Note: the PDK is modified. The flow below ran on ASAP7 with modified .lib files, in which the cells' delays, pin capacitances and power were randomly rescaled. The results are therefore not those of the original ASAP7. The other PDK files (.lef, .gds, wire RC) are unchanged.

==> src/rtl/proc_run_pkg.sv <==
// proc_run_pkg: shared state encoding and default end-of-program PC for proc_run_ctrl.
package proc_run_pkg;
    typedef enum logic [2:0] {RST_HOLD, PC_HOLD, RUN, DRAIN, DONE} run_state_t;
    localparam logic [31:0] END_PC_DEFAULT = 32'h8008_8008;
endpackage

==> src/rtl/proc_run_ctrl_stall_seq.sv <==
// stall_seq: issue/stall sequencer, one issue cycle followed by STALL_CYCLES stalls; restart forces an issue.
module stall_seq #(
    parameter int STALL_CYCLES = 4
) (
    input  logic clk,
    input  logic rst,
    input  logic en,
    input  logic restart,
    output logic stall
);
    logic [31:0] scount;
    always_ff @(posedge clk or posedge rst) begin
        if (rst) begin
            scount <= '0;
            stall  <= 1'b0;
        end else if (!en || restart || scount == 32'(STALL_CYCLES)) begin
            scount <= '0;
            stall  <= 1'b0;
        end else begin
            scount <= scount + 32'd1;
            stall  <= 1'b1;
        end
    end
endmodule

==> src/rtl/proc_run_ctrl.sv <==
// proc_run_ctrl: reset release, stall pattern, end-of-program drain and done flag for the MIPS pipeline.
// Build with PROC_RUN_TIMEOUT_EN to add a watchdog that forces DONE with timeout after TIMEOUT_CYCLES.
module proc_run_ctrl import proc_run_pkg::*; #(
    parameter int          RST_HOLD       = 1,
    parameter int          PC_RST_HOLD    = 1,
    parameter int          STALL_CYCLES   = 4,
    parameter logic [31:0] END_PC         = END_PC_DEFAULT,
    parameter int          DRAIN_CYCLES   = 2,
    parameter int          CNT_W          = 32,
    parameter int          TIMEOUT_CYCLES = 100000
) (
    input  logic             clk,
    input  logic             rst,
    input  logic [31:0]      next_pc,
    input  logic             jbr_taken,
    output logic             core_rst,
    output logic             pc_rst,
    output logic             stall,
    output logic             done,
    output logic             timeout,
    output logic [CNT_W-1:0] cycle_count
);
    run_state_t  state, state_next;
    logic [31:0] cnt, cnt_next;
    logic        core_rst_next, pc_rst_next, done_next, in_run, end_hit, wd_hit;

    assign in_run  = state == RUN;
    assign end_hit = in_run && next_pc == END_PC;

`ifdef PROC_RUN_TIMEOUT_EN
    assign wd_hit = in_run && cycle_count >= CNT_W'(TIMEOUT_CYCLES);
    always_ff @(posedge clk or posedge rst) begin
        if (rst) timeout <= 1'b0;
        else     timeout <= timeout | (wd_hit && !end_hit);
    end
`else
    assign wd_hit  = 1'b0;
    assign timeout = 1'b0;
`endif

    stall_seq #(.STALL_CYCLES(STALL_CYCLES)) u_stall_seq (
        .clk     (clk),
        .rst     (rst),
        .en      (in_run),
        .restart (jbr_taken | end_hit),
        .stall   (stall)
    );

    always_ff @(posedge clk or posedge rst) begin
        if (rst) begin
            state       <= proc_run_pkg::RST_HOLD;
            cnt         <= '0;
            core_rst    <= 1'b1;
            pc_rst      <= 1'b1;
            done        <= 1'b0;
            cycle_count <= '0;
        end else begin
            state       <= state_next;
            cnt         <= cnt_next;
            core_rst    <= core_rst_next;
            pc_rst      <= pc_rst_next;
            done        <= done_next;
            cycle_count <= (in_run || state == DRAIN) && cycle_count != '1 ? cycle_count + 1'b1 : cycle_count;
        end
    end

    // end_hit outranks the watchdog so a program finishing on the limit still drains
    always_comb begin
        state_next = state;
        case (state)
            proc_run_pkg::RST_HOLD: state_next = cnt == 32'(RST_HOLD - 1) ? PC_HOLD : state;
            PC_HOLD:                state_next = cnt == 32'(PC_RST_HOLD - 1) ? RUN : state;
            RUN:                    state_next = end_hit ? DRAIN : wd_hit ? DONE : RUN;
            DRAIN:                  state_next = cnt == 32'(DRAIN_CYCLES - 1) ? DONE : state;
            default:                state_next = DONE;
        endcase
    end

    always_comb begin
        cnt_next      = (state_next != state || in_run || state == DONE) ? '0 : cnt + 32'd1;
        core_rst_next = state_next == proc_run_pkg::RST_HOLD;
        pc_rst_next   = state_next == proc_run_pkg::RST_HOLD || state_next == PC_HOLD;
        done_next     = state_next == DONE;
    end
endmodule

==> config.mk <==
export PLATFORM = asap7
export DESIGN_NAME = proc_run_ctrl
export DESIGN_NICKNAME = d
export VERILOG_FILES = /design/src/rtl/proc_run_pkg.sv /design/src/rtl/proc_run_ctrl_stall_seq.sv /design/src/rtl/proc_run_ctrl.sv
export SDC_FILE = /design/constraint.sdc
export NUM_CORES = 1
export LEC_CHECK = 0
export BUFFER_PORTS_ARGS = -buffer_cell BUFx2_ASAP7_75t_R
export CAP_MARGIN = 20
export CORE_MARGIN = 0.5
export CORE_UTILIZATION = 54
export CORNER = TC
export DETAILED_ROUTE_END_ITERATION = 16
export GPL_TIMING_DRIVEN = 0
export HOLD_SLACK_MARGIN = 2.0
export PLACE_DENSITY_LB_ADDON = 0.2
export SYNTH_ARGS = -nofsm -noshare
export SYNTH_HDL_FRONTEND = slang
export SYNTH_SLANG_ARGS = --single-unit
export TC_NLDM_LIB_FILES = /design/modified/asap7sc7p5t_AO_RVT_TT_nldm_211120.lib /design/modified/asap7sc7p5t_INVBUF_RVT_TT_nldm_220122.lib /design/modified/asap7sc7p5t_OA_RVT_TT_nldm_211120.lib /design/modified/asap7sc7p5t_SIMPLE_RVT_TT_nldm_211120.lib /design/modified/asap7sc7p5t_SEQ_RVT_TT_nldm_220123.lib
==> constraint.sdc <==
# times in ps, capacitances in fF
create_clock -name clk -period 349 [get_ports clk]
set_input_delay 69.8 -clock clk [delete_from_list [all_inputs] [get_ports clk]]
set_output_delay 69.8 -clock clk [all_outputs]
set_load 5 [all_outputs]
==> asap7_excerpts/config.mk <==
# Some lines of asap7/config.mk
# A value set with ?= is a default, which the design's own settings replace.
export DONT_USE_CELLS          = *x1p*_ASAP7* *xp*_ASAP7*
export DONT_USE_CELLS          += SDF* ICG*
export IO_PLACER_H             ?= M4
export IO_PLACER_V             ?= M5
export PLACE_DENSITY ?= 0.60
export MIN_ROUTING_LAYER       ?= M2
export MIN_CLK_ROUTING_LAYER   ?= M4
export MAX_ROUTING_LAYER       ?= M7
==> asap7_excerpts/tech.lef <==
# Some lines of asap7/lef/asap7_tech_1x_201209.lef
LAYER M1
  TYPE ROUTING ;
  DIRECTION VERTICAL ;
  PITCH 0.036 ;
  WIDTH 0.018 ;
END M1
LAYER M2
  TYPE ROUTING ;
  DIRECTION HORIZONTAL ;
  WIDTH 0.018 ;
  PITCH 0.045 0.036 ;
END M2
LAYER M3
  TYPE ROUTING ;
  DIRECTION VERTICAL ;
  PITCH 0.036 ;
  WIDTH 0.018 ;
END M3
LAYER M4
  TYPE ROUTING ;
  DIRECTION HORIZONTAL ;
  PITCH 0.048 ;
  WIDTH 0.024 ;
END M4
LAYER M5
  TYPE ROUTING ;
  DIRECTION VERTICAL ;
  PITCH 0.048 ;
  WIDTH 0.024 ;
END M5
LAYER M6
  TYPE ROUTING ;
  DIRECTION HORIZONTAL ;
  PITCH 0.064 ;
  WIDTH 0.032 ;
END M6
LAYER M7
  TYPE ROUTING ;
  DIRECTION VERTICAL ;
  PITCH 0.064 ;
  WIDTH 0.032 ;
  TYPE ROUTING ;
  DIRECTION VERTICAL ;
END M7
# Some lines of asap7/lef/asap7sc7p5t_28_R_1x_220121a.lef
SITE asap7sc7p5t
  CLASS CORE ;
  SIZE 0.054 BY 0.270 ;
END asap7sc7p5t
==> asap7_excerpts/setRC.tcl <==
# Some lines of asap7/setRC.tcl
# Resistance in kohm and capacitance in fF, per um of wire. Final timing uses extracted values instead.
set_layer_rc -layer M2 -resistance 4.62311E-02 -capacitance 1.84542E-01
set_layer_rc -layer M3 -resistance 3.63251E-02 -capacitance 1.53955E-01
set_layer_rc -layer M4 -resistance 2.03083E-02 -capacitance 1.89434E-01
set_layer_rc -layer M5 -resistance 1.93005E-02 -capacitance 1.71593E-01
set_layer_rc -layer M6 -resistance 1.18619E-02 -capacitance 1.76146E-01
set_layer_rc -layer M7 -resistance 1.25311E-02 -capacitance 1.47030E-01
set_wire_rc -signal -resistance 3.23151E-02 -capacitance 1.73323E-01
set_wire_rc -clock -resistance 5.13971E-02 -capacitance 1.44549E-01
==> asap7_excerpts/modified/cells.lib <==
/* Modified .lib (not the original ASAP7 values) */
/* Excerpt of the modified library that the flow read. Cells: for some kinds of gate, the type with
   the most total area after synthesis (run 1). It also covers part of the worst setup path after
   layout (run 1). Delay tables are given for some arcs of that path, cut to the rows and columns
   near its slews and loads. Where several tables fit an arc's edges, the slowest sets its delay;
   tables that set no delay on this path are left out. The other tables are samples, cut to their
   first index points. All files have the units and conditions of the first. Everything else is left
   out. */
/* /design/modified/asap7sc7p5t_AO_RVT_TT_nldm_211120.lib (modified) */
library (asap7sc7p5t_AO_RVT_TT_nldm_211120) {
  delay_model : table_lookup;
  capacitive_load_unit (1,ff);
  leakage_power_unit : "1pW";
  time_unit : "1ps";
  voltage_unit : "1V";
  nom_voltage : 0.7;
  lu_table_template (delay_template_7x7_x1) {
    variable_1 : input_net_transition;
    variable_2 : total_output_net_capacitance;
  }
  cell (AO21x1_ASAP7_75t_R) {
    area : 0.08748;
    leakage_power () {
      value : 72.7998;
    }
    pin (Y) {
      direction : output;
      function : "(A1 * A2) + (B)";
      timing () {
        related_pin : "A1";
        timing_sense : positive_unate;
        timing_type : combinational;
        cell_rise (delay_template_7x7_x1) {
          index_1 ("5, 10, 20");
          index_2 ("0.72, 1.44");
          values ( \
            "10.9385, 13.0855", \
            "11.6654, 13.8113", \
            "13.0005, 15.1486" \
          );
        }
      }
    }
    pin (A1) {
      direction : input;
      capacitance : 0.478181;
    }
    pin (A2) {
      direction : input;
      capacitance : 0.490217;
    }
    pin (B) {
      direction : input;
      capacitance : 0.490834;
    }
  }
}
/* /design/modified/asap7sc7p5t_INVBUF_RVT_TT_nldm_220122.lib (modified) */
library (asap7sc7p5t_INVBUF_RVT_TT_nldm_211120) {
  lu_table_template (delay_template_7x7_x1) {
    variable_1 : input_net_transition;
    variable_2 : total_output_net_capacitance;
  }
  cell (BUFx2_ASAP7_75t_R) {
    area : 0.0729;
    leakage_power () {
      value : 53.2061;
    }
    pin (Y) {
      direction : output;
      function : "A";
    }
    pin (A) {
      direction : input;
      capacitance : 0.448794;
    }
  }
  cell (BUFx3_ASAP7_75t_R) {
    area : 0.08748;
    pin (Y) {
      direction : output;
      function : "A";
      timing () {
        related_pin : "A";
        timing_sense : positive_unate;
        timing_type : combinational;
        cell_fall (delay_template_7x7_x1) {
          index_1 ("5, 10, 20");
          index_2 ("2.88, 5.76");
          values ( \
            "14.3387, 17.1953", \
            "15.6305, 18.4859", \
            "18.4197, 21.2593" \
          );
        }
      }
    }
    pin (A) {
      direction : input;
      capacitance : 0.528856;
    }
  }
  cell (INVx1_ASAP7_75t_R) {
    area : 0.04374;
    leakage_power () {
      value : 28.1373;
    }
    pin (Y) {
      direction : output;
      function : "!A";
      timing () {
        related_pin : "A";
        timing_sense : negative_unate;
        timing_type : combinational;
        cell_rise (delay_template_7x7_x1) {
          index_1 ("5, 10, 20");
          index_2 ("0.72, 1.44");
          values ( \
            "4.835, 6.88887", \
            "6.08955, 8.13113", \
            "8.11524, 10.688" \
          );
        }
      }
    }
    pin (A) {
      direction : input;
      capacitance : 0.638526;
    }
  }
}
/* /design/modified/asap7sc7p5t_OA_RVT_TT_nldm_211120.lib (modified) */
library (asap7sc7p5t_OA_RVT_TT_nldm_211120) {
  lu_table_template (delay_template_7x7_x1) {
    variable_1 : input_net_transition;
    variable_2 : total_output_net_capacitance;
  }
  cell (OA21x2_ASAP7_75t_R) {
    area : 0.10206;
    pin (Y) {
      direction : output;
      function : "(A1 * B) + (A2 * B)";
      timing () {
        related_pin : "B";
        timing_sense : positive_unate;
        timing_type : combinational;
        when : "(A1 * !A2)";
        cell_rise (delay_template_7x7_x1) {
          index_1 ("5, 10");
          index_2 ("1.44, 2.88");
          values ( \
            "13.9474, 16.3011", \
            "14.6839, 17.0365" \
          );
        }
      }
    }
    pin (A1) {
      direction : input;
      capacitance : 0.521403;
    }
    pin (A2) {
      direction : input;
      capacitance : 0.549798;
    }
    pin (B) {
      direction : input;
      capacitance : 0.538295;
    }
  }
  cell (OAI21x1_ASAP7_75t_R) {
    area : 0.11664;
    leakage_power () {
      value : 60.2366;
    }
    pin (Y) {
      direction : output;
      function : "(!A1 * !A2) + (!B)";
    }
    pin (A1) {
      direction : input;
      capacitance : 1.04566;
    }
    pin (A2) {
      direction : input;
      capacitance : 0.895347;
    }
    pin (B) {
      direction : input;
      capacitance : 1.17565;
    }
  }
}
/* /design/modified/asap7sc7p5t_SIMPLE_RVT_TT_nldm_211120.lib (modified) */
library (asap7sc7p5t_SIMPLE_RVT_TT_nldm_211120) {
  lu_table_template (delay_template_7x7_x1) {
    variable_1 : input_net_transition;
    variable_2 : total_output_net_capacitance;
  }
  power_lut_template (power_template_7x7_x1) {
    variable_1 : input_transition_time;
    variable_2 : total_output_net_capacitance;
  }
  cell (AND3x1_ASAP7_75t_R) {
    area : 0.08748;
    leakage_power () {
      value : 54.4104;
    }
    pin (Y) {
      direction : output;
      function : "(A * B * C)";
      timing () {
        related_pin : "A";
        timing_sense : positive_unate;
        timing_type : combinational;
        cell_rise (delay_template_7x7_x1) {
          index_1 ("5, 10, 20");
          index_2 ("0.72, 1.44, 2.88");
          values ( \
            "17.0845, 20.0348, 25.0803", \
            "18.0952, 21.0824, 26.0699", \
            "20.3308, 23.2321, 28.2688" \
          );
        }
      }
      internal_power () {
        related_pin : "C";
        rise_power (power_template_7x7_x1) {
          index_1 ("5, 10");
          index_2 ("0.72, 1.44");
          values ( \
            "0.186531, 0.194667", \
            "0.180397, 0.188161" \
          );
        }
      }
    }
    pin (A) {
      direction : input;
      capacitance : 0.542575;
    }
    pin (B) {
      direction : input;
      capacitance : 0.508774;
    }
    pin (C) {
      direction : input;
      capacitance : 0.508107;
    }
  }
  cell (NAND2x1_ASAP7_75t_R) {
    area : 0.08748;
    leakage_power () {
      value : 45.6178;
    }
    pin (Y) {
      direction : output;
      function : "(!A) + (!B)";
      timing () {
        related_pin : "A";
        timing_sense : negative_unate;
        timing_type : combinational;
        cell_rise (delay_template_7x7_x1) {
          index_1 ("5, 10");
          index_2 ("0.72, 1.44, 2.88");
          values ( \
            "11.2073, 14.4086, 20.6526", \
            "13.0599, 16.3663, 22.5895" \
          );
        }
      }
    }
    pin (A) {
      direction : input;
      capacitance : 1.0991;
    }
    pin (B) {
      direction : input;
      capacitance : 1.09927;
    }
  }
  cell (NOR3x1_ASAP7_75t_R) {
    area : 0.16038;
    leakage_power () {
      value : 38.4113;
    }
    pin (Y) {
      direction : output;
      function : "(!A * !B * !C)";
      timing () {
        related_pin : "A";
        timing_sense : negative_unate;
        timing_type : combinational;
        cell_rise (delay_template_7x7_x1) {
          index_1 ("5, 10");
          index_2 ("0.72, 1.44");
          values ( \
            "10.263, 13.6092", \
            "11.7713, 15.2104" \
          );
        }
      }
    }
    pin (A) {
      direction : input;
      capacitance : 1.14478;
    }
    pin (B) {
      direction : input;
      capacitance : 1.11204;
    }
    pin (C) {
      direction : input;
      capacitance : 1.07462;
    }
  }
  cell (OR3x1_ASAP7_75t_R) {
    area : 0.08748;
    leakage_power () {
      value : 40.5025;
    }
    pin (Y) {
      direction : output;
      function : "(A) + (B) + (C)";
    }
    pin (A) {
      direction : input;
      capacitance : 0.496868;
    }
    pin (B) {
      direction : input;
      capacitance : 0.464572;
    }
    pin (C) {
      direction : input;
      capacitance : 0.464812;
    }
  }
  cell (OR4x1_ASAP7_75t_R) {
    area : 0.10206;
    pin (Y) {
      direction : output;
      function : "(A) + (B) + (C) + (D)";
      timing () {
        related_pin : "C";
        timing_sense : positive_unate;
        timing_type : combinational;
        cell_fall (delay_template_7x7_x1) {
          index_1 ("10, 20");
          index_2 ("1.44, 2.88");
          values ( \
            "48.4895, 56.2855", \
            "50.8929, 58.6678" \
          );
        }
      }
    }
    pin (A) {
      direction : input;
      capacitance : 0.500787;
    }
    pin (B) {
      direction : input;
      capacitance : 0.463558;
    }
    pin (C) {
      direction : input;
      capacitance : 0.460133;
    }
    pin (D) {
      direction : input;
      capacitance : 0.476475;
    }
  }
  cell (TIEHIx1_ASAP7_75t_R) {
    area : 0.04374;
    leakage_power () {
      value : 0.666393;
    }
    pin (H) {
      direction : output;
      function : "1";
    }
  }
  cell (XNOR2x2_ASAP7_75t_R) {
    area : 0.16038;
    leakage_power () {
      value : 122.999;
    }
    pin (Y) {
      direction : output;
      function : "(A * B) + (!A * !B)";
      internal_power () {
        related_pin : "B";
        when : "!A";
        rise_power (power_template_7x7_x1) {
          index_1 ("5, 10");
          index_2 ("1.44, 2.88");
          values ( \
            "0.577835, 0.587084", \
            "0.573164, 0.582029" \
          );
        }
      }
    }
    pin (A) {
      direction : input;
      capacitance : 0.885116;
    }
    pin (B) {
      direction : input;
      capacitance : 0.855717;
    }
  }
  cell (XOR2x2_ASAP7_75t_R) {
    area : 0.16038;
    pin (Y) {
      direction : output;
      function : "(A * !B) + (!A * B)";
      timing () {
        related_pin : "A";
        timing_sense : negative_unate;
        timing_type : combinational;
        when : "B";
        cell_rise (delay_template_7x7_x1) {
          index_1 ("20, 40");
          index_2 ("1.44, 2.88, 5.76");
          values ( \
            "23.7146, 26.1238, 30.2904", \
            "27.0307, 29.4639, 33.6336" \
          );
        }
      }
    }
    pin (A) {
      direction : input;
      capacitance : 0.837962;
    }
    pin (B) {
      direction : input;
      capacitance : 0.884548;
    }
  }
}
/* /design/modified/asap7sc7p5t_SEQ_RVT_TT_nldm_220123.lib (modified) */
library (asap7sc7p5t_SEQ_RVT_TT_nldm_220123) {
  lu_table_template (delay_template_7x7) {
    variable_1 : input_net_transition;
    variable_2 : total_output_net_capacitance;
  }
  power_lut_template (passive_power_template_7x1) {
    variable_1 : input_transition_time;
  }
  cell (DFFASRHQNx1_ASAP7_75t_R) {
    area : 0.37908;
    leakage_power () {
      value : 245.272;
    }
    pin (QN) {
      direction : output;
      function : "IQN";
      timing () {
        related_pin : "CLK";
        timing_sense : non_unate;
        timing_type : rising_edge;
        cell_fall (delay_template_7x7) {
          index_1 ("10, 20, 40, 80");
          index_2 ("0.72, 1.44");
          values ( \
            "48.625, 53.8721", \
            "51.6467, 56.8952", \
            "56.7389, 61.9937", \
            "64.1179, 69.3901" \
          );
        }
      }
    }
    pin (CLK) {
      direction : input;
      capacitance : 0.467528;
      internal_power () {
        when : "(!D * !RESETN * !SETN * !QN)";
        rise_power (passive_power_template_7x1) {
          index_1 ("5, 10");
          values ( \
            "0.408531, 0.404085" \
          );
        }
      }
    }
    pin (D) {
      direction : input;
      capacitance : 0.567296;
    }
    pin (RESETN) {
      direction : input;
      capacitance : 0.747188;
    }
    pin (SETN) {
      direction : input;
      capacitance : 1.09024;
    }
    ff (IQN,IQNN) {
      clear : "!SETN";
      clocked_on : "CLK";
      next_state : "!D";
      preset : "!RESETN";
    }
  }
}
The following results are with the modified .lib, not the original.
# ---- Word-level counts from Yosys, hierarchy flattened
# Cells that the tools add are included.
dict set report word_totals {
  ff_bits 103
  output_inout_bits 37
}
dict set report op_classes {
  addsub 3
  n_eq_ne 11
  n_mux 8
  n_bitwise 1
  n_reduce_logical 12
}
# operator count
set op_table {}
lappend op_table {{$add 32x1->32 const B} 3}
lappend op_table {{$mux 32} 2}
lappend op_table {{$eq 32x1->1 const B} 1}
lappend op_table {{$eq 32x3->1 const B} 1}
lappend op_table {{$eq 32x32->1 const B} 1}
lappend op_table {{$logic_not 32->1} 1}
lappend op_table {{$ne 32x32->1 const B} 1}
lappend op_table {{$pmux 3 s4} 1}
lappend op_table {{$mux 3} 3}
lappend op_table {{$eq 3x1->1 const B} 2}
lappend op_table {{$eq 3x2->1 const B} 2}
lappend op_table {{$eq 3x3->1 const B} 2}
lappend op_table {{$logic_not 3->1} 2}
lappend op_table {{$logic_or 1x1->1} 6}
lappend op_table {{$ne 3x3->1} 1}
lappend op_table {{$logic_and 1x1->1} 2}
lappend op_table {{$mux 1} 2}
lappend op_table {{$logic_not 1->1} 1}
lappend op_table {{$or 1x1->1} 1}

# ---- Logic depth before layout (Yosys ltp)
# Gate-level depths: netlist (run 1).
dict set report logic_depth {
  ltp_word 8
  depth_mapped 9
}

# ---- By module
# Synthesis (run 1) repeated with hierarchy kept, for this count alone.
dict set report hier_totals {
  hier_cells 523
  hier_area_um2 78.747
}
# module n_inst cells_per_inst area_each_um2 seq_area_each_um2
set by_module_without_submodules {}
lappend by_module_without_submodules {proc_run_ctrl 1 358 53.596 26.157}
lappend by_module_without_submodules {stall_seq 1 165 25.150 12.510}

# ---- Least setup slack after synthesis (run 1)
# Ideal clock, no wire load.
dict set report synth_timing {
  kind {register to register}
  start {reg u_stall_seq.scount[2]}
  end {reg u_stall_seq.scount[31]}
  setup_time_ps 16.4
  arrival_ps 352.8
  required_time_ps 332.6
  path_slack_ps -20.2
  stages_incl_launch_ff 8
  path_cell_list {DFFASRHQNx1 OR5x1 OR4x1 BUFx3 OR3x1 OR5x1 XOR2x2 AND2x4}
}
dict set report synth_between {
  elab_chain_cells 3
  word_cells_on_any_way 4
}
# element line
set synth_lines {}
lappend synth_lines {{from (decl)} proc_run_ctrl_stall_seq.sv:11} ;# logic [31:0] scount;
lappend synth_lines {{from (signal assigned)} proc_run_ctrl_stall_seq.sv:20} ;# scount <= scount + 32'd1;
lappend synth_lines {{parallel branches: the longest is 2 deep, another holds $add 32x1->32} -}
lappend synth_lines {{$mux 32 (*)} proc_run_ctrl_stall_seq.sv:16} ;# end else if (!en || restart || scount == 32'(STALL_CYCLES)) begin
# Every way passes the cells marked *.
# A chain may end at the register's enable or synchronous reset.

# ---- Worst setup path in the final report (run 1)
dict set report layout_timing {
  start {reg cnt[0]}
  end {reg cnt[30]}
}
dict set report layout_between {
  elab_chain_cells 7
  word_cells_on_any_way 11
}
# element line
set layout_lines {}
lappend layout_lines {{from (decl)} proc_run_ctrl.sv:24} ;# logic [31:0] cnt, cnt_next;
lappend layout_lines {{from (signal assigned)} proc_run_ctrl.sv:59} ;# cnt <= cnt_next;
lappend layout_lines {{$eq 32x1->1 or $logic_not 32->1 (tied branches)} {proc_run_ctrl.sv:74, proc_run_ctrl.sv:71, proc_run_ctrl.sv:72}}
lappend layout_lines {{$mux 3, on equally long branches} {proc_run_ctrl.sv:74, proc_run_ctrl.sv:71, proc_run_ctrl.sv:72}}
lappend layout_lines {{$pmux 3 s4} proc_run_ctrl.sv:70} ;# case (state)
lappend layout_lines {{$ne 3x3->1} proc_run_ctrl.sv:80} ;# cnt_next = (state_next != state || in_run || state == DONE) ? '0 : cnt + 32'd1;
lappend layout_lines {{$logic_or 1x1->1 (2 in a row)} proc_run_ctrl.sv:80}
lappend layout_lines {{$mux 32 (*)} proc_run_ctrl.sv:80}
lappend layout_lines {{via cnt_next[30]} proc_run_ctrl.sv:24}
# Mark *: on every way through the listed nets, which the timed path passes. The rest lies on a longest branch.

# ---- Cells and area after synthesis (run 1), for the excerpt's cell types
# cell_type count total_area_um2
set synth_cells_by_type {}
lappend synth_cells_by_type {DFFASRHQNx1 102 38.666}
lappend synth_cells_by_type {AND3x1 55 4.811}
lappend synth_cells_by_type {XNOR2x2 28 4.491}
lappend synth_cells_by_type {OR3x1 45 3.937}
lappend synth_cells_by_type {OR4x1 35 3.572}
lappend synth_cells_by_type {XOR2x2 21 3.368}
lappend synth_cells_by_type {NAND2x1 34 2.974}
lappend synth_cells_by_type {OAI21x1 21 2.449}
lappend synth_cells_by_type {BUFx2 30 2.187}
lappend synth_cells_by_type {INVx1 50 2.187}
lappend synth_cells_by_type {AO21x1 19 1.662}
lappend synth_cells_by_type {OA21x2 10 1.021}
lappend synth_cells_by_type {NOR3x1 6 0.962}
lappend synth_cells_by_type {BUFx3 6 0.525}
lappend synth_cells_by_type {TIEHIx1 1 0.044}
lappend synth_cells_by_type {{types not in the excerpt (15)} 107 11.416}
lappend synth_cells_by_type {total 570 84.272}

# ---- Slew, load and delay along the final worst setup path (run 1)
# With extracted wires. A load is pins plus wire; the timer also models wire resistance, so a delay can differ from the table's value at that load.
dict set report layout_launch {
  kind {register to register}
  launch_clock_arrival_ps 48.8
}
# cell_type pins edges wire_delay_in_ps input_slew_ps load_cap_fF arc_delay_ps t_out_ps
set layout_path_arcs {}
lappend layout_path_arcs {DFFASRHQNx1 {CLK -> QN} {rise -> fall} 0.0 22.3 0.54 50.9 99.7}
lappend layout_path_arcs {BUFx3 {A -> Y} {fall -> fall} 0.0 17.2 3.31 17.8 117.5}
lappend layout_path_arcs {OR5x1 {B -> Y} {fall -> fall} 0.7 10.0 1.31 53.1 171.4}
lappend layout_path_arcs {OR5x1 {B -> Y} {fall -> fall} 0.2 24.3 0.58 51.4 222.9}
lappend layout_path_arcs {BUFx3 {A -> Y} {fall -> fall} 0.0 17.6 4.54 19.0 241.9}
lappend layout_path_arcs {OR3x1 {A -> Y} {fall -> fall} 0.9 12.5 0.55 31.4 274.3}
lappend layout_path_arcs {BUFx3 {A -> Y} {fall -> fall} 0.0 13.3 5.30 18.5 292.8}
lappend layout_path_arcs {OR4x1 {C -> Y} {fall -> fall} 1.1 13.8 2.25 53.7 347.5}
lappend layout_path_arcs {XOR2x2 {A -> Y} {fall -> rise} 0.3 30.2 0.71 24.2 372.0}
lappend layout_path_arcs {OA21x2 {B -> Y} {rise -> rise} 0.1 6.4 0.64 12.8 384.9}
dict set report layout_capture {
  arrival_ps 384.9
  required_time_ps 385.1
  path_slack_ps 0.2
}

The following results are with the modified .lib, not the original.
==> results of run 1 <==
-- metal layers --
metal	vias up	part of all wire (%)	track usage (%)
M7	-	0	0
M6	0	0	0
M5	0	2.1	2.21
M4	47	8.9	2.74
M3	395	54	24.9
M2	3657	35	25.3
M1	2405	-	-
-- sequential cells by signal, summed over array words and instances (netlist names) --
signal              count
cnt                    32
core_rst                1
cycle_count            32
done                    1
pc_rst                  1
state                   2
u_stall_seq.scount     32
u_stall_seq.stall       1
-- placed cells by master (no fill, tap or decap), drive strengths merged, types with 10 or more instances in the layout --
cell and n:
NOR2 10, AND4 18, OR2 13, BUF 183
OR4 35, NAND2 34, XNOR2 28, OAI21 21
INV 55, XOR2 21, AND5 11, OR5 18
AO21 19, DFFASRHQN 102, OA21 10, TIEHI 102
AND2 20, AND3 55, OR3 45
-- worst max-delay path: stages, from the launching register on --
cell and delay (ps):
DFFASRHQNx1 51, BUFx3 18, OR5x1 53, OR5x1 51, BUFx3 19, OR3x1 31
BUFx3 18, OR4x1 54, XOR2x2 24, OA21x2 13
-- cells by family (layout without fill, tap and decap cells) --
group,count (synthesis),in the layout,share of synthesized area [%]
AND/OR/NAND/NOR,265,265,30.0
flip-flops,102,102,45.9
buffers and inverters,86,239,5.81
AO/OA/AOI/OAI,66,66,8.86
XOR/XNOR,49,49,9.33
other,2,103,0.104
-- repair_timing --
item / CTS / global route
endpoints found under the setup margin: 35 / 19
setup buffers: 34 / 31
pin swaps: 14 / 16
-- layout make-up --
cell class | instances | share of cell area, %
Multi-Input combinational cell | 380 | 38.9
Sequential cell | 102 | 36.9
Clock buffer | 10 | 1.02
Tie cell | 103 | 4.30
Timing Repair Buffer | 137 | 10.9
Inverter | 50 | 2.10
Buffer | 36 | 2.62
Clock inverter | 6 | 0.682
Tap cell | 92 | 2.56
-- synth_stat cells --
cell type	number
AND2x2	19
AND2x4	1
AND3x1	55
AND4x1	18
AND5x1	11
AO211x2	1
AO21x1	19
AO221x1	1
AO31x2	1
AO32x1	6
AOI21x1	3
BUFx2	30
BUFx3	6
DFFASRHQNx1	102
INVx1	50
NAND2x1	34
NOR2x1	10
NOR3x1	6
OA211x2	2
OA21x2	10
OA31x2	2
OAI21x1	21
OR2x2	13
OR3x1	45
OR4x1	35
OR5x1	18
TIEHIx1	1
TIELOx1	1
XNOR2x2	28
XOR2x2	21
-- final timing paths --
| kind | from | end | slack [ps] | cells after the start |
|---|---|---|---|---|
| max | cnt[0] | cnt[30] | 0.2 | 9 |
| min | rst | cycle_count[19] | 35 | 2 |
| max reg2reg | cnt[0] | cnt[30] | 0.2 | 9 |
| min reg2reg | cycle_count[13] | cycle_count[13] | 59 | 2 |
| max in group asynchronous | rst | core_rst | 235 | 3 |
| min in group clk | jbr_taken | u_stall_seq.scount[1] | 59 | 4 |
-- through the flow --
| step | util (%) | hold slack (ps) |
|---|---|---|
| 3_5_place_dp | 63.0 | 51.6 |
| 5_1_grt | 67.9 | 33.3 |
| 2_1_floorplan | - | 48.1 |
| 3_3_place_gp | 62.6 | 50.5 |
| 6_report | 67.9 | 35.0 |
| 4_1_cts | 66.1 | 34.8 |
-- power by group through the flow --
stage                     Combinational (mW)  Clock (mW)  Sequential [mW]
after floorplan                       0.0497           0            0.324
after global placement                0.0640           0            0.324
after detailed placement              0.0675           0            0.324
after CTS                             0.0766       0.199            0.312
after global routing                  0.0848       0.209            0.312
final                                 0.0808       0.194            0.311
==> reports/results.ini, run 1 <==
[drt]
ant_nets = 0
dr_wl_m3_microns = 889
drt_iter0_markers = 99
wl_mm = 1.66
routed_via_density = 7.10
drt-m2-wl_microns = 582
wl_m4_microns = 147
drc_errors = 0
dr_total_vias = 6504
wire_per_inst_microns = 1.81
firstDrtPassIters = 4

[synthesis]
ys_types = 30
avgSynthCellArea_sq_um = 0.148
synth-seq-cells = 102
synthCells = 570
seq_area_frac_synth_pct = 45.9
yosys-top-cells-area = DFFASRHQNx1 (46%), AND3x1 (5.7%), XNOR2x2 (5.3%)
yosysWarningCount = 1
netlist.area_leader.share_pct = 45.9
synth_area_leader_cell = DFFASRHQNx1
syn_area_sq_um = 84.3

[cells_and_area]
regArea_sq_um = 38.7
multi_input_area_sq_um = 40.7
stdcell_area_sq_um = 105
syn_to_final_growth_pct = 24.2
n_fill_cell = 796
final_nets = 854
drive_above_1_share_pct = 35.2
final_cells = 916
antennaDiodeCount = 0

[critical_path]
crit_required_ps = 385
endpoint_kind = flop
cp_max_fo = 7
start_kind = flop
arrival_ps = 385
path_class = reg2reg

[placed_design]
placed_cells = 835
post-dp-hpwl_mm = 1.16
place_area_sq_um = 97.2
gp_congestion = 0.543
pre_cts_ws_ps = -42.9
portBuffers = 70

[power]
p_leak_nw = 49.0
switchingPower_mw = 0.160
p_sw_share_pct = 27.3
clock_power_share_pct = 33.1
max-vdd-ir-drop_mv = 3.67
internal_power_mw = 0.426
pwr-share-comb_pct = 13.8
p_total_mw = 0.587
seqPwrFrac_pct = 53.1
powerDensity_nw_per_um2 = 5600

[floorplan]
io_pins = 72
num_rows = 46
dieArea_sq_um = 182
initial_core_util_pct = 54.6
core_sq_um = 154
die_h_microns = 13.5
die_w_microns = 13.5

[sta]
setup_slack_ps = 0.210
max_slew_margin_pct = 70.9
final_max_slew_viol_count = 0
worst_pin_slew_ps = 93.2
finalSetupViolCount = 0
rsz0062_at_grt = yes
skew_ps = 4.62
hold_violations = 0
layout_min_cycle_time_ps = 349
final.period_utilization_pct = 99.9
finalSetupTns_ps = 0
max_freq_ghz = 2.87

[clocking]
cts_resized = 0
clkLatencyLatePin_ps = 50
cts.clk_slew.worst_paths_ps = 24
htree_levels = 3
root_buffer = BUFx4
cts_buffers = 9
cts_tree = built
clk_path_buf_depth = 2
numClockSinks = 102
holdBufCountCts = 0

[worst_hold_path]
hp-class = in2async

[global_route]
overflow = 0
grt_pass1_wl_mm = 2.68
grt_max_degree = 45
groute.usage.overall_pct = 11.3
grt_pass1_vias = 5869

[flow_run]
max_cap_viol_count = 0

[outcome]
status = completed

Power figures use the tool's default switching activity.
==> run 2: changes to the inputs <==
Settings changed: CORE_UTILIZATION 54 to 55.
Clock period 349 ps to 410 ps, I/O delays scaled along.
The following results are with the modified .lib, not the original.
==> reports/results.ini, run 2 (synthesis gave the netlist of run 1 again) <==
[critical_path]
cp_top_family = simple AND/OR/NAND/NOR gates  ; unchanged
start_kind = flop  ; unchanged
critical_path_depth = 7  ; was 9
r2r-start = u_stall_seq.scount[0]  ; was cnt[0]
path_class = reg2reg  ; unchanged
cp_max_fo = 10  ; was 7
arrival_ps = 427  ; was 385 ps
rrSetupSlack_ps = 17  ; was 0.2 ps
r2r.worst_path.cells = 7  ; was 9
critPathBufInv = 1  ; was 3
timing.rr.end = u_stall_seq.scount[31]  ; was cnt[30]
endpoint_kind = flop  ; unchanged
critPathMaxStageDelay_ps = 74  ; was 54 ps
crit_top_cell = OR5x1  ; was BUFx3
slowest_stage = OR5x1  ; was OR4x1
crit_required_ps = 444  ; was 385 ps
path_cells = OR5x1 -> OR4x1 -> BUFx3 -> OR3x1 -> OR5x1 -> XOR2x2 -> AND2x4  ; was BUFx3 -> OR5x1 -> OR5x1 -> BUFx3 -> OR3x1 -> BUFx3 -> OR4x1 -> XOR2x2 -> OA21x2

[clocking]
clkLatencyLatePin_ps = 50  ; about the same
holdBufCountCts = 0  ; unchanged
cts_resized = 0  ; unchanged
cts.clk_slew.worst_paths_ps = 24  ; about the same
numClockSinks = 102  ; unchanged
cts_setup_buffers = 0  ; was 34
root_buffer = BUFx4  ; unchanged
cts_tree = built  ; unchanged
cts_buffers = 9  ; unchanged
htree_levels = 3  ; unchanged
clk_path_buf_depth = 2  ; unchanged

[cells_and_area]
stdcell_area_sq_um = 98.7  ; was 105 sq um
multi_input_area_sq_um = 40.6  ; was 40.7 sq um
drive_above_1_share_pct = 29.3  ; was 35.2%
syn_to_final_growth_pct = 17.1  ; was 24.2%
layout_common_cells = DFFASRHQNx1 (102), TIEHIx1 (102), BUFx2 (100)  ; unchanged
final_cells = 848  ; was 916
final_nets = 789  ; was 854
final_util_pct = 66.0  ; was 67.9%
n_fill_cell = 817  ; was 796
top_regs = cnt (32), cycle_count (32), u_stall_seq.scount (32)  ; unchanged
regArea_sq_um = 38.7  ; unchanged
antennaDiodeCount = 0  ; unchanged

[drt]
drt_iter0_markers = 200  ; was 99
ant_nets = 0  ; unchanged
dr_total_vias = 6012  ; was 6,504
firstDrtPassIters = 3  ; was 4
wire_per_inst_microns = 1.84  ; was 1.81 microns
wl_mm = 1.56  ; was 1.66 mm
routed_via_density = 7.09  ; was 7.10
drc_errors = 0  ; unchanged

[power]
powerDensity_nw_per_um2 = 4910  ; was 5600 nW/um^2
seqPwrFrac_pct = 55.2  ; was 53.1%
switchingPower_mw = 0.133  ; was 0.160 mW
max-vdd-ir-drop_mv = 2.29  ; was 3.67 mV
p_total_mw = 0.485  ; was 0.587 mW
p_sw_share_pct = 27.4  ; was 27.3%
p_leak_nw = 43.7  ; was 49.0 nW
clock_power_share_pct = 32.8  ; was 33.1%
internal_power_mw = 0.352  ; was 0.426 mW
pwr-share-comb_pct = 12.0  ; was 13.8%

[sta]
layout_min_cycle_time_ps = 393  ; was 349 ps
finalSetupViolCount = 0  ; unchanged
rsz0062_at_grt = no  ; was yes
final_max_slew_viol_count = 0  ; unchanged
max_slew_margin_pct = 58.6  ; was 70.9%
worst_pin_slew_ps = 132  ; was 93.2 ps
finalSetupTns_ps = 0  ; unchanged
hold_violations = 0  ; unchanged
max_freq_ghz = 2.54  ; was 2.87 GHz
final.period_utilization_pct = 95.8  ; was 99.9%
skew_ps = 4.52  ; was 4.62 ps

[flow_run]
max_cap_viol_count = 0  ; unchanged

[worst_hold_path]
min-delay-start = cycle_count[19]
hold_end = cycle_count[19]
holdPathStages = 1
hp-class = reg2reg  ; was in2async

[global_route]
grt_pass1_vias = 5618  ; was 5,869
grt_pass1_wl_mm = 2.59  ; was 2.68 mm
grt_max_degree = 40  ; was 45
groute.usage.overall_pct = 11.1  ; was 11.3%
overflow = 0  ; unchanged

[placed_design]
portBuffers = 70  ; unchanged
place_area_sq_um = 97.1  ; was 97.2 sq um
placed_cells = 833  ; was 835
gp_congestion = 0.585  ; was 0.543
post-dp-hpwl_mm = 1.17  ; was 1.16 mm

[floorplan]
initial_core_util_pct = 56.3  ; was 54.6%
io_pins = 72  ; unchanged
dieArea_sq_um = 179  ; was 182 sq um
die_h_microns = 13.4  ; was 13.5 microns
num_rows = 45  ; was 46
die_w_microns = 13.4  ; was 13.5 microns
core_sq_um = 150  ; was 154 sq um

[outcome]
status = completed  ; unchanged

## run 2: through the flow
| stage | worst slack (ps) | hold slack (ps) |
|---|---|---|
| after floorplan | 40.8 | 48.1 |
| after global placement | -21.7 | 50.1 |
| after detailed placement | 20.6 | 50.6 |
| after CTS | 16.5 | 50.7 |
| after global routing | 5.46 | 52.4 |
| final | 17.1 | 51.6 |
## run 2: power groups by stage
stage	combinational (mW)	sequential, mW	clock [mW]
after global routing	0.0608	0.268	0.170
final	0.0581	0.268	0.159
after detailed placement	0.0576	0.276	0
after floorplan	0.0422	0.275	0
after CTS	0.0578	0.268	0.161
after global placement	0.0544	0.276	0
## run 2: worst max-delay path by stage
| stage | startpoint | end | slack (ps) |
|---|---|---|---|
| 2_1_floorplan | u_stall_seq.scount[2] | u_stall_seq.scount[31] | 41 |
| 3_5_place_dp | u_stall_seq.scount[0] | u_stall_seq.scount[31] | 21 |
| 4_1_cts | u_stall_seq.scount[0] | u_stall_seq.scount[31] | 17 |
| 6_report | u_stall_seq.scount[0] | u_stall_seq.scount[31] | 17 |
| 3_3_place_gp | rst | core_rst | -22 |
| 5_1_grt | u_stall_seq.scount[0] | u_stall_seq.scount[31] | 5 |
## run 2: metal layers
metal  global-route usage, %  part of all wire [%]  wire [microns]  up-vias
M1                         -                     -               -     2274
M2                      25.5                    36             568     3348
M3                      22.7                    52             807      334
M4                      2.66                   8.9             139       56
M5                      3.42                   2.8              44        0
M6                         0                     0               0        0
M7                         0                     0               0        -
## run 2: layout make-up
type / count / area share (%)
buffer: 36 / 2.75
clock buffer: 10 / 1.03
multi-input combinational: 380 / 41.1
timing repair buffer: 72 / 5.82
sequential: 102 / 39.2
clock inverter: 5 / 0.635
tap: 90 / 2.66
inverter: 50 / 2.23
tie: 103 / 4.56
